--- src/rtl/csa_pkg.sv ---
// Shared sizing constants for the carry-select adder datapath.
package csa_pkg;

   localparam int ADDER_WIDTH = 16;
   localparam int CSA_BLOCK   = 4;

endpackage

--- src/rtl/csa_block.sv ---
// One carry-select stage: two ripple adders precompute both carry-in cases,
// and the incoming carry picks the finished result through 2:1 muxes.
module csa_block
   import csa_pkg::*;
#(
   parameter int BLOCK = CSA_BLOCK
) (
   input  logic [BLOCK-1:0] a,
   input  logic [BLOCK-1:0] b,
   input  logic             sel,
   output logic [BLOCK-1:0] sum,
   output logic             cout
);

   logic [BLOCK-1:0] sum0;
   logic [BLOCK-1:0] sum1;
   logic             cout0;
   logic             cout1;

   // Both chains settle while the lower block's carry is still in flight.
   always_comb begin
      logic c0;
      logic c1;
      c0   = 1'b0;
      c1   = 1'b1;
      sum0 = '0;
      sum1 = '0;
      for (int i = 0; i < BLOCK; i++) begin
         sum0[i] = a[i] ^ b[i] ^ c0;
         c0      = (a[i] & b[i]) | (c0 & (a[i] ^ b[i]));
         sum1[i] = a[i] ^ b[i] ^ c1;
         c1      = (a[i] & b[i]) | (c1 & (a[i] ^ b[i]));
      end
      cout0 = c0;
      cout1 = c1;
   end

   assign sum  = sel ? sum1  : sum0;
   assign cout = sel ? cout1 : cout0;

endmodule

--- src/rtl/csa16_adder.sv ---
// Registered unsigned adder {cout, s} = x + y + cin built from carry-select
// blocks; the result is captured one clock after the operands are sampled.
module csa16_adder
   import csa_pkg::*;
#(
   parameter int WIDTH = ADDER_WIDTH,
   parameter int BLOCK = CSA_BLOCK
) (
   input  logic             clk,
   input  logic             rst,
   input  logic [WIDTH-1:0] x,
   input  logic [WIDTH-1:0] y,
   input  logic             cin,
   output logic [WIDTH-1:0] s,
   output logic             cout
);

   localparam int NUM_BLOCKS = WIDTH / BLOCK;

   logic [WIDTH-1:0] sum_c;
   logic             cout_c;
   logic [BLOCK-1:0] blk0_sum;
   logic             blk0_cout;

   // The lowest block sees cin directly, so a single ripple chain is enough.
   always_comb begin
      logic c;
      c        = cin;
      blk0_sum = '0;
      for (int i = 0; i < BLOCK; i++) begin
         blk0_sum[i] = x[i] ^ y[i] ^ c;
         c           = (x[i] & y[i]) | (c & (x[i] ^ y[i]));
      end
      blk0_cout = c;
   end

   assign sum_c[BLOCK-1:0] = blk0_sum;

   for (genvar k = 1; k < NUM_BLOCKS; k++) begin : g_sel
      logic             sel_in;
      logic [BLOCK-1:0] blk_sum;
      logic             blk_cout;

      if (k == 1) begin : g_first
         assign sel_in = blk0_cout;
      end else begin : g_chain
         assign sel_in = g_sel[k-1].blk_cout;
      end

      csa_block #(
         .BLOCK (BLOCK)
      ) u_blk (
         .a    (x[k*BLOCK +: BLOCK]),
         .b    (y[k*BLOCK +: BLOCK]),
         .sel  (sel_in),
         .sum  (blk_sum),
         .cout (blk_cout)
      );

      assign sum_c[k*BLOCK +: BLOCK] = blk_sum;
   end

   if (NUM_BLOCKS > 1) begin : g_cout_sel
      assign cout_c = g_sel[NUM_BLOCKS-1].blk_cout;
   end else begin : g_cout_ripple
      assign cout_c = blk0_cout;
   end

   // Output register; reset wins over whatever is on the operands.
   always_ff @(posedge clk) begin
      if (rst) begin
         s    <= '0;
         cout <= 1'b0;
      end else begin
         s    <= sum_c;
         cout <= cout_c;
      end
   end

endmodule

--- config.mk ---
export PLATFORM = asap7
export DESIGN_NAME = csa16_adder
export DESIGN_NICKNAME = d
export VERILOG_FILES = /design/src/rtl/csa_pkg.sv /design/src/rtl/csa_block.sv /design/src/rtl/csa16_adder.sv
export SDC_FILE = /design/constraint.sdc
export NUM_CORES = 1
export LEC_CHECK = 0
export ABC_CLOCK_PERIOD_IN_PS = 925
export BUFFER_PORTS_ARGS = -buffer_cell BUFx4_ASAP7_75t_R
export CORE_MARGIN = 1.2
export CORE_UTILIZATION = 40
export CORNER = TC
export DETAILED_ROUTE_END_ITERATION = 10
export GPL_TIMING_DRIVEN = 0
export PLACE_DENSITY = 0.83
export SLEW_MARGIN = 20
export SYNTH_ARGS = -nofsm -noshare
export SYNTH_HDL_FRONTEND = slang
export SYNTH_SLANG_ARGS = --single-unit
--- constraint.sdc ---
# times in ps, capacitances in fF
create_clock -name clk -period 925 [get_ports clk]
set_input_delay 185 -clock clk [delete_from_list [all_inputs] [get_ports clk]]
set_output_delay 185 -clock clk [all_outputs]
set_load 1 [all_outputs]
[After elaboration in Yosys (flattened, before gate mapping)]
Index checks and enable logic that the tools add are counted.
Storage, ports and cells
  bits in registers: 17
  latch bits: 0
  memory bits (writable): 0
  memory bits (read-only): 0
  input bits: 35
  output and inout bits: 17
  logic and storage cells: 112
  memories kept: 0
Cells by class
  add/sub/neg operators: 0
  $mul: 0
  div/mod/pow operators: 0
  magnitude comparators: 0
  equality and inequality tests: 0
  shift operators: 0
  muxes and demuxes: 6
  bitwise gates (word level): 104
  reductions and logical operators: 0
Operators by type and width (number)
  AND 1 bit: 38
  bitwise XOR 1 bit: 38
  OR 1 bit: 25
  two-way mux 4 bit: 3
  two-way mux 1 bit: 3
  inverter 1 bit: 3

[Longest topological paths before layout]
Gate-level depths: netlist (run 1).
  depth after elaboration: 12
  mapped depth: 29
  gate-level depth less buffers: 29

[Cells and area by module]
From an unflattened synthesis (run 1), not the netlist that was laid out.
Second synthesis, totals
  cell total of the unflattened synthesis: 97
  area total of the unflattened synthesis: 13.180 um^2
By module, submodules not included
  csa16_adder: times used 1, cells each 61, area an instance 9.112 um^2, seq. area each 4.957 um^2
  csa_block: times used 3, cells each 12, area an instance 1.356 um^2, seq. area each 0.000 um^2

[Worst setup path before layout (run 1)]
OpenSTA, ideal clock, no wires.
  path type: input-to-reg
  from: in x[0]
  to: reg s[15]
  library setup time: 20.9 ps
  arrival: 825.0 ps
  data required time: 904.1 ps
  path slack: 79.0 ps
  stages: 29
  path buffers: 0
  path through: FAx1 -> INVx1 -> FAx1 -> INVx1 -> FAx1 -> INVx1 -> FAx1 -> INVx1 -> MAJx2 -> FAx1 -> INVx1 -> FAx1 -> INVx1 -> FAx1 -> INVx1 -> MAJx2 -> FAx1 -> INVx1 -> FAx1 -> INVx1 -> FAx1 -> INVx1 -> MAJx2 -> FAx1 -> INVx1 -> FAx1 -> INVx1 -> FAx1 -> NOR2x1
On the way
  cells in the longest elaborated chain, start to end: 12
  elaborated cells on any way between the ends: 13
  classes of those cells: 3 x mux; 10 x bitwise
Ends and longest elaborated chain
  start: declaration: RTL line csa16_adder.sv:11  | input logic [WIDTH-1:0] x,
  bitwise XOR 1 bit: RTL line csa16_adder.sv:32  | c = (x[i] & y[i]) | (c & (x[i] ^ y[i]));
  AND 1 bit: RTL line csa16_adder.sv:32
  OR 1 bit (*): RTL line csa16_adder.sv:32
  AND 1 bit (*): RTL line csa16_adder.sv:32
  OR 1 bit (*): RTL line csa16_adder.sv:32
  AND 1 bit (*): RTL line csa16_adder.sv:32
  OR 1 bit (*): RTL line csa16_adder.sv:32
  AND 1 bit (*): RTL line csa16_adder.sv:32
  OR 1 bit (*): RTL line csa16_adder.sv:32
  two-way mux 1 bit (*) (2 in a row): RTL line csa_block.sv:39  | assign cout = sel ? cout1 : cout0;
  two-way mux 4 bit (*): RTL line csa_block.sv:38  | assign sum = sel ? sum1 : sum0;
  end signal: assignment: RTL line csa16_adder.sv:75  | s <= sum_c;
  end: declaration: RTL line csa16_adder.sv:14  | output logic [WIDTH-1:0] s,
Every way passes the cells marked *; elsewhere a longest branch is shown, timed or not.
A chain may end at the register's enable or synchronous reset.

[Worst setup path in the final report (run 1)]
Ends and elaborated chain as after synthesis.

==> summary.md, run 1 <==
| Metric | Value |
|---|---|
| Root buffer cell | `BUFx2` |
| CTS clk-pin slew, worst paths | `31 ps` |
| Rows | `20` |
| TritonCTS sink count | `17` |
| Top cell type's share of synthesized area | `0.398` |
| Worst-margin pin slew | `58.0 ps` |
| GRT Util Overall | `0.0473` |
| Layout area overhead | `53.8%` |
| Compound-Gate Fraction of Synth Area | `0` |
| DR vias | `752` |
| Tmin final | `845 ps` |
| RSZ-0062 raised after global routing | `false` |
| Placed Area | `about 19 µm²` |
| Adder-Cell Fraction of Synth Area | `0.245` |
| Synth Warn # | `1` |
| Core Area | `slightly below 30 µm²` |
| Die height | `7.98 µm` |
| Peak Freq | `between 1 and 1.5 GHz` |
| GRT overflow | `0` |
| Post-synthesis xor/xnor area fraction | `0.0843` |
| Max cap viols | `0` |
| Pwr Total | `0.0633 mW` |
| Hold Slack | `151 ps` |
| Fin worst setup slack | `80.2 ps` |
| Delay of the slowest critical-path stage | `roughly 57 ps` |
| Final WL | `between 200 and 250 µm` |
| Vias in the first global route | `approximately 950` |
| Syn Nets | `135` |
| Largest family of logic cells by synthesized area | `adder cells` |
| Die width | `between 7 and 8 µm` |
| First-pass GRT wire length | `about 380 µm` |
| CP dominant cell by count | `FAx1` |
| # DRC | `0` |
| Library cells used by synthesis | `9` |
| Sequential cell area fraction in the yosys report | `0.398` |
| Area taken by multi-input logic gates | `5.82 µm²` |
| Worst Path Required | `956 ps` |
| Initial core utilization | `0.419` |
| Core Util, Final | `0.644` |
| I/O Buffers | `50` |
| Crit path kind | `input port to register` |
| Slowest library cell on the worst path | `FAx1` |
| Worst path top cell family by delay | `adder cells` |
| Sum Neg Setup Slack | `0 ps` |
| I/O pins | `52` |
| Pre-CTS setup slack | `15.9 ps` |
| CTS Buf Count | `3` |
| TritonCTS clock tree | `built` |
| H-tree levels | `1` |
| Pre-antenna DRT Iters | `2` |
| Slew margin rel. | `0.819` |
| Postcts setup bufs | `0` |
| CP bufs+invs | `13` |
| Bufs on Longest Clock Path | `2` |
| Die area | `63.7 µm²` |
| Routability congestion estimate | `0.505` |
| Critical path capture point type | `register` |
| Post-Syn Area per Cell | `roughly 0.14 µm²` |
| Mapped cell area | `12.5 µm²` |
| Post_cts resized | `0` |
| Nets | `190` |
| Share of cells above drive strength 1 | `0.447` |
| P per Cell Area | `3310 nW/µm²` |
| Fillers | `158` |
| Final worst-path cycle share | `0.913` |
| Dpl cells | `177` |
| CP startpoint kind | `input port` |
| #FFs+latches synth | `17` |
| Post-DR wirelength/cell | `1.15 µm` |
| Hold Fails Final Rpt | `0` |
| Max IR drop VDD | `~0.0019 V` |
| Leakage power | `14.9 nW` |
| Fin cells | `181` |
| Biggest area consumer among synthesized cells | `DFFHQNx1` |
| Setup-failing EPs final | `0` |
| Number of routed nets with antenna violations | `0` |
| Hold buffer count at CTS | `0` |
| Final Max Tran Viols | `0` |
| Largest net degree at the start of global routing | `11` |
| Sequential cell area | `4.96 µm²` |
| Fin area | `19.1 µm²` |
| Cells after synthesis | `87` |
| Post-synthesis simple-gate area fraction | `0.138` |
| Crit-path max FO | `2` |
| Number of antenna diodes | `0` |
| DR vias/cell | `~4.2` |
| Worst hold path class | `input port to register` |
| Dpl hpwl | `203 µm` |
| Run status | `finished clean` |
| Crit path DAT | `876 ps` |
| Synth area leaders | `DFFHQNx1 40%, FAx1 21%, INVx1 10%` |
| Initial drt markers | `11` |
final timing paths:
| check | startpoint | end | slack [ps] | depth (start not counted) |
|---|---|---|---|---|
| max | x[0] | s[15] | 80 | 30 |
| min | rst | s[4] | 151 | 2 |
metal layers:
| layer | global-route usage | vias to the layer above | wire length [µm] |
|---|---|---|---|
| M7 | 0 | - | 0 |
| M6 | 0 | 0 | 0 |
| M5 | 0.0292 | 0 | 21 |
| M4 | 0.0366 | 26 | 30 |
| M3 | 0.0875 | 58 | 93 |
| M2 | 0.0825 | 364 | 64 |
| M1 | - | 304 | - |
cells by family (layout without fill, tap and decap cells):
| family | Yosys count | count (layout) |
|---|---|---|
| AND/OR/NAND/NOR | 17 | 17 |
| flip-flops | 17 | 17 |
| XOR/XNOR | 6 | 6 |
| adder cells (fa/ha/maj) | 16 | 16 |
| buffers and inverters | 31 | 85 |
cells in the final DEF (no fill, tap or decap), drive strengths merged:
cell type  netlist  final
NOR2            17     17
DFFHQN          17     17
FA              13     13
BUF              2     56
MAJ              3      3
INV             29     29
XNOR2            6      6
Yosys cell counts:
master     n
FAx1      13
BUFx6f     1
XNOR2x1    6
NOR2x1    13
BUFx12f    1
NOR2x2     4
DFFHQNx1  17
INVx1     29
MAJx2      3
area by class of cell:
type | count | share of cell area
sequential | 17 | 0.259
timing repair buffer | 50 | 0.267
multi-input combinational | 39 | 0.304
tap | 40 | 0.0609
clock buffer | 4 | 0.0221
inverter | 29 | 0.0663
buffer | 2 | 0.0213
flip-flops by register name, summed over array words and instances, names as in the netlist:
signal,count
s,16
cout,1
where the power goes:
group	internal (mW)	leakage, nW	switching, mW
clock network	0.00786	0.512	0.00691
logic	0.0129	10.6	0.00942
registers	0.0255	3.87	0.000713
(Power assumes the default switching activity.)
==> run 2: changes to the inputs <==
Settings changed: ABC_CLOCK_PERIOD_IN_PS 925 to 810.
Clock period 925 ps to 810 ps, I/O delays scaled along.
==> summary.md, run 2 (synthesis gave the netlist of run 1 again) <==
| Metric | Value |
|---|---|
| Placed Area | `18.7 µm² (unchanged)` |
| Vias in the first global route | `984 (was 953)` |
| RSZ-0062 raised after global routing | `true (was false)` |
| H-tree levels | `1 (unchanged)` |
| Delay of the slowest critical-path stage | `57 ps (about the same)` |
| DR vias/cell | `4.28 (was 4.15)` |
| Hold buffer count at CTS | `0 (unchanged)` |
| Pwr Total | `0.0694 mW (was 0.0633 mW)` |
| Final WL | `219 µm (was 209 µm)` |
| Worst hold path class | `input port to register (unchanged)` |
| Most flop-heavy register | `s (unchanged)` |
| Largest net degree at the start of global routing | `11 (unchanged)` |
| CP bufs+invs | `13 (unchanged)` |
| M2 Use GR | `0.0688 (was 0.0825)` |
| Share of power burned in registers | `0.432 (was 0.414)` |
| Fin area | `19.7 µm² (was 19.1 µm²)` |
| I/O pins | `52 (unchanged)` |
| Largest regs | `s x16, cout x1 (unchanged)` |
| Crit path kind | `input port to register (unchanged)` |
| Number of routed nets with antenna violations | `0 (unchanged)` |
| Max reg flops | `16 (unchanged)` |
| CTS clk-pin slew, worst paths | `29 ps (was 31 ps)` |
| Bufs on Longest Clock Path | `2 (unchanged)` |
| Fin cells | `186 (was 181)` |
| Root buffer cell | `BUFx2 (unchanged)` |
| Initial core utilization | `0.419 (unchanged)` |
| GRT Util Overall | `0.0475 (was 0.0473)` |
| Max IR drop VDD | `0.00199 V (was 0.00185 V)` |
| Critical path capture point type | `register (unchanged)` |
| Pre-antenna DRT Iters | `1 (was 2)` |
| Switching pwr | `0.0193 mW (was 0.0171 mW)` |
| Leakage power | `15.6 nW (was 14.9 nW)` |
| Most common cell after layout, fill and taps aside | `BUFx4 (unchanged)` |
| Worst path top cell family by delay | `adder cells (unchanged)` |
| Dpl hpwl | `210 µm (was 203 µm)` |
| GR peak layer | `M3 (unchanged)` |
| Worst Path Required | `840 ps (was 956 ps)` |
| Pint | `0.0501 mW (was 0.0463 mW)` |
| CP dominant cell by count | `FAx1 (unchanged)` |
| Tmin final | `between 700 and 800 ps` |
| Core Util, Final | `0.661 (was 0.644)` |
| Nets | `195 (was 190)` |
| Dpl cells | `177 (unchanged)` |
| I/O Buffers | `50 (unchanged)` |
| Sw frac | `0.278 (was 0.269)` |
| CP startpoint kind | `input port (unchanged)` |
| Post-DR wirelength/cell | `1.18 µm (was 1.15 µm)` |
| Number of antenna diodes | `0 (unchanged)` |
| Worst-margin pin slew | `53.3 ps (was 58.0 ps)` |
| Run status | `finished clean (unchanged)` |
| GRT overflow | `0 (unchanged)` |
| Commonest cells after routing, fill and taps aside | `47 x BUFx4, 29 x INVx1, 17 x DFFHQNx1 (was 50 x BUFx4, 29 x INVx1, 17 x DFFHQNx1)` |
| Rows | `20 (unchanged)` |
| Die width | `7.98 µm (unchanged)` |
| CTS Buf Count | `3 (unchanged)` |
| Initial drt markers | `0 (was 11)` |
| Peak Freq | `~1.3 GHz` |
| First-pass GRT wire length | `366 µm (was 375 µm)` |
| P per Cell Area | `3530 nW/µm² (was 3310 nW/µm²)` |
| TritonCTS clock tree | `built (unchanged)` |
| Hold Fails Final Rpt | `0 (unchanged)` |
| Layout area overhead | `58.0% (was 53.8%)` |
| TritonCTS sink count | `17 (unchanged)` |
| Clock network fraction of design power | `0.178 (was 0.233)` |
| Global routing M4 resource utilization | `0.0400 (was 0.0366)` |
| Final Max Tran Viols | `0 (unchanged)` |
| # DRC | `0 (unchanged)` |
| Crit-path max FO | `2 (unchanged)` |
| Crit path DAT | `822 ps (was 876 ps)` |
| M3 GRT Util | `0.0963 (was 0.0875)` |
| Die height | `7.98 µm (unchanged)` |
| Hold Slack | `130 ps (was 151 ps)` |
| Slowest library cell on the worst path | `FAx1 (unchanged)` |
| DR vias | `797 (was 752)` |
| Die area | `63.7 µm² (unchanged)` |
| Share of cells above drive strength 1 | `0.466 (was 0.447)` |
| Slew margin rel. | `0.833 (was 0.819)` |
| Routability congestion estimate | `0.505 (about the same)` |
| Combinational share of power | `0.389 (was 0.352)` |
| Max cap viols | `0 (unchanged)` |
| Core Area | `29.7 µm² (unchanged)` |
| Setup-failing EPs final | `0 (unchanged)` |
| Final worst-path cycle share | `0.978` |
-- run 2: repair_timing --
action | 4_1_cts | 5_1_grt
gates cloned | 0 | 0
endpoints found under the setup margin | 1 | 1
gates resized for setup | 3 | 3
pin swaps | 3 | 4
setup buffers | 3 | 2
-- run 2: stage by stage --
stage          TNS [ps]  setup WS, ps
2_1_floorplan     -13.0         -13.0
3_3_place_gp       -114         -64.9
3_5_place_dp       -146         -75.4
4_1_cts               0          5.97
5_1_grt           -22.8         -22.8
6_report              0          17.8
-- run 2: final timing paths --
kind  from    end  slack, ps  cells after the start
min    rst   s[8]        130                      2
max   x[0]  s[15]         18                     30
-- run 2: layer usage --
metal  share of wire  up-vias  routed length, µm
M5              0.11        0                 23
M4              0.16       30                 35
M1                 -      314                  -
M7                 0        -                  0
M3              0.48       59                105
M6                 0        0                  0
M2              0.25      394                 54
-- run 2: layout make-up --
type                       instances  area, µm²
fill                             160       10.1
multi-input combinational         39       5.82
timing repair buffer              55       5.76
sequential                        17       4.96
inverter                          29       1.27
tap                               40       1.17
buffer                             2      0.408
clock buffer                       4      0.292
-- run 2: power by group through the flow --
stage / Combinational (mW) / Sequential (mW) / Clock, mW
CTS: 0.0267 / 0.0300 / 0.0126
global placement: 0.0256 / 0.0310 / 0
detailed placement: 0.0259 / 0.0311 / 0
floorplan: 0.0139 / 0.0310 / 0
finish: 0.0270 / 0.0300 / 0.0124
global route: 0.0285 / 0.0302 / 0.0133
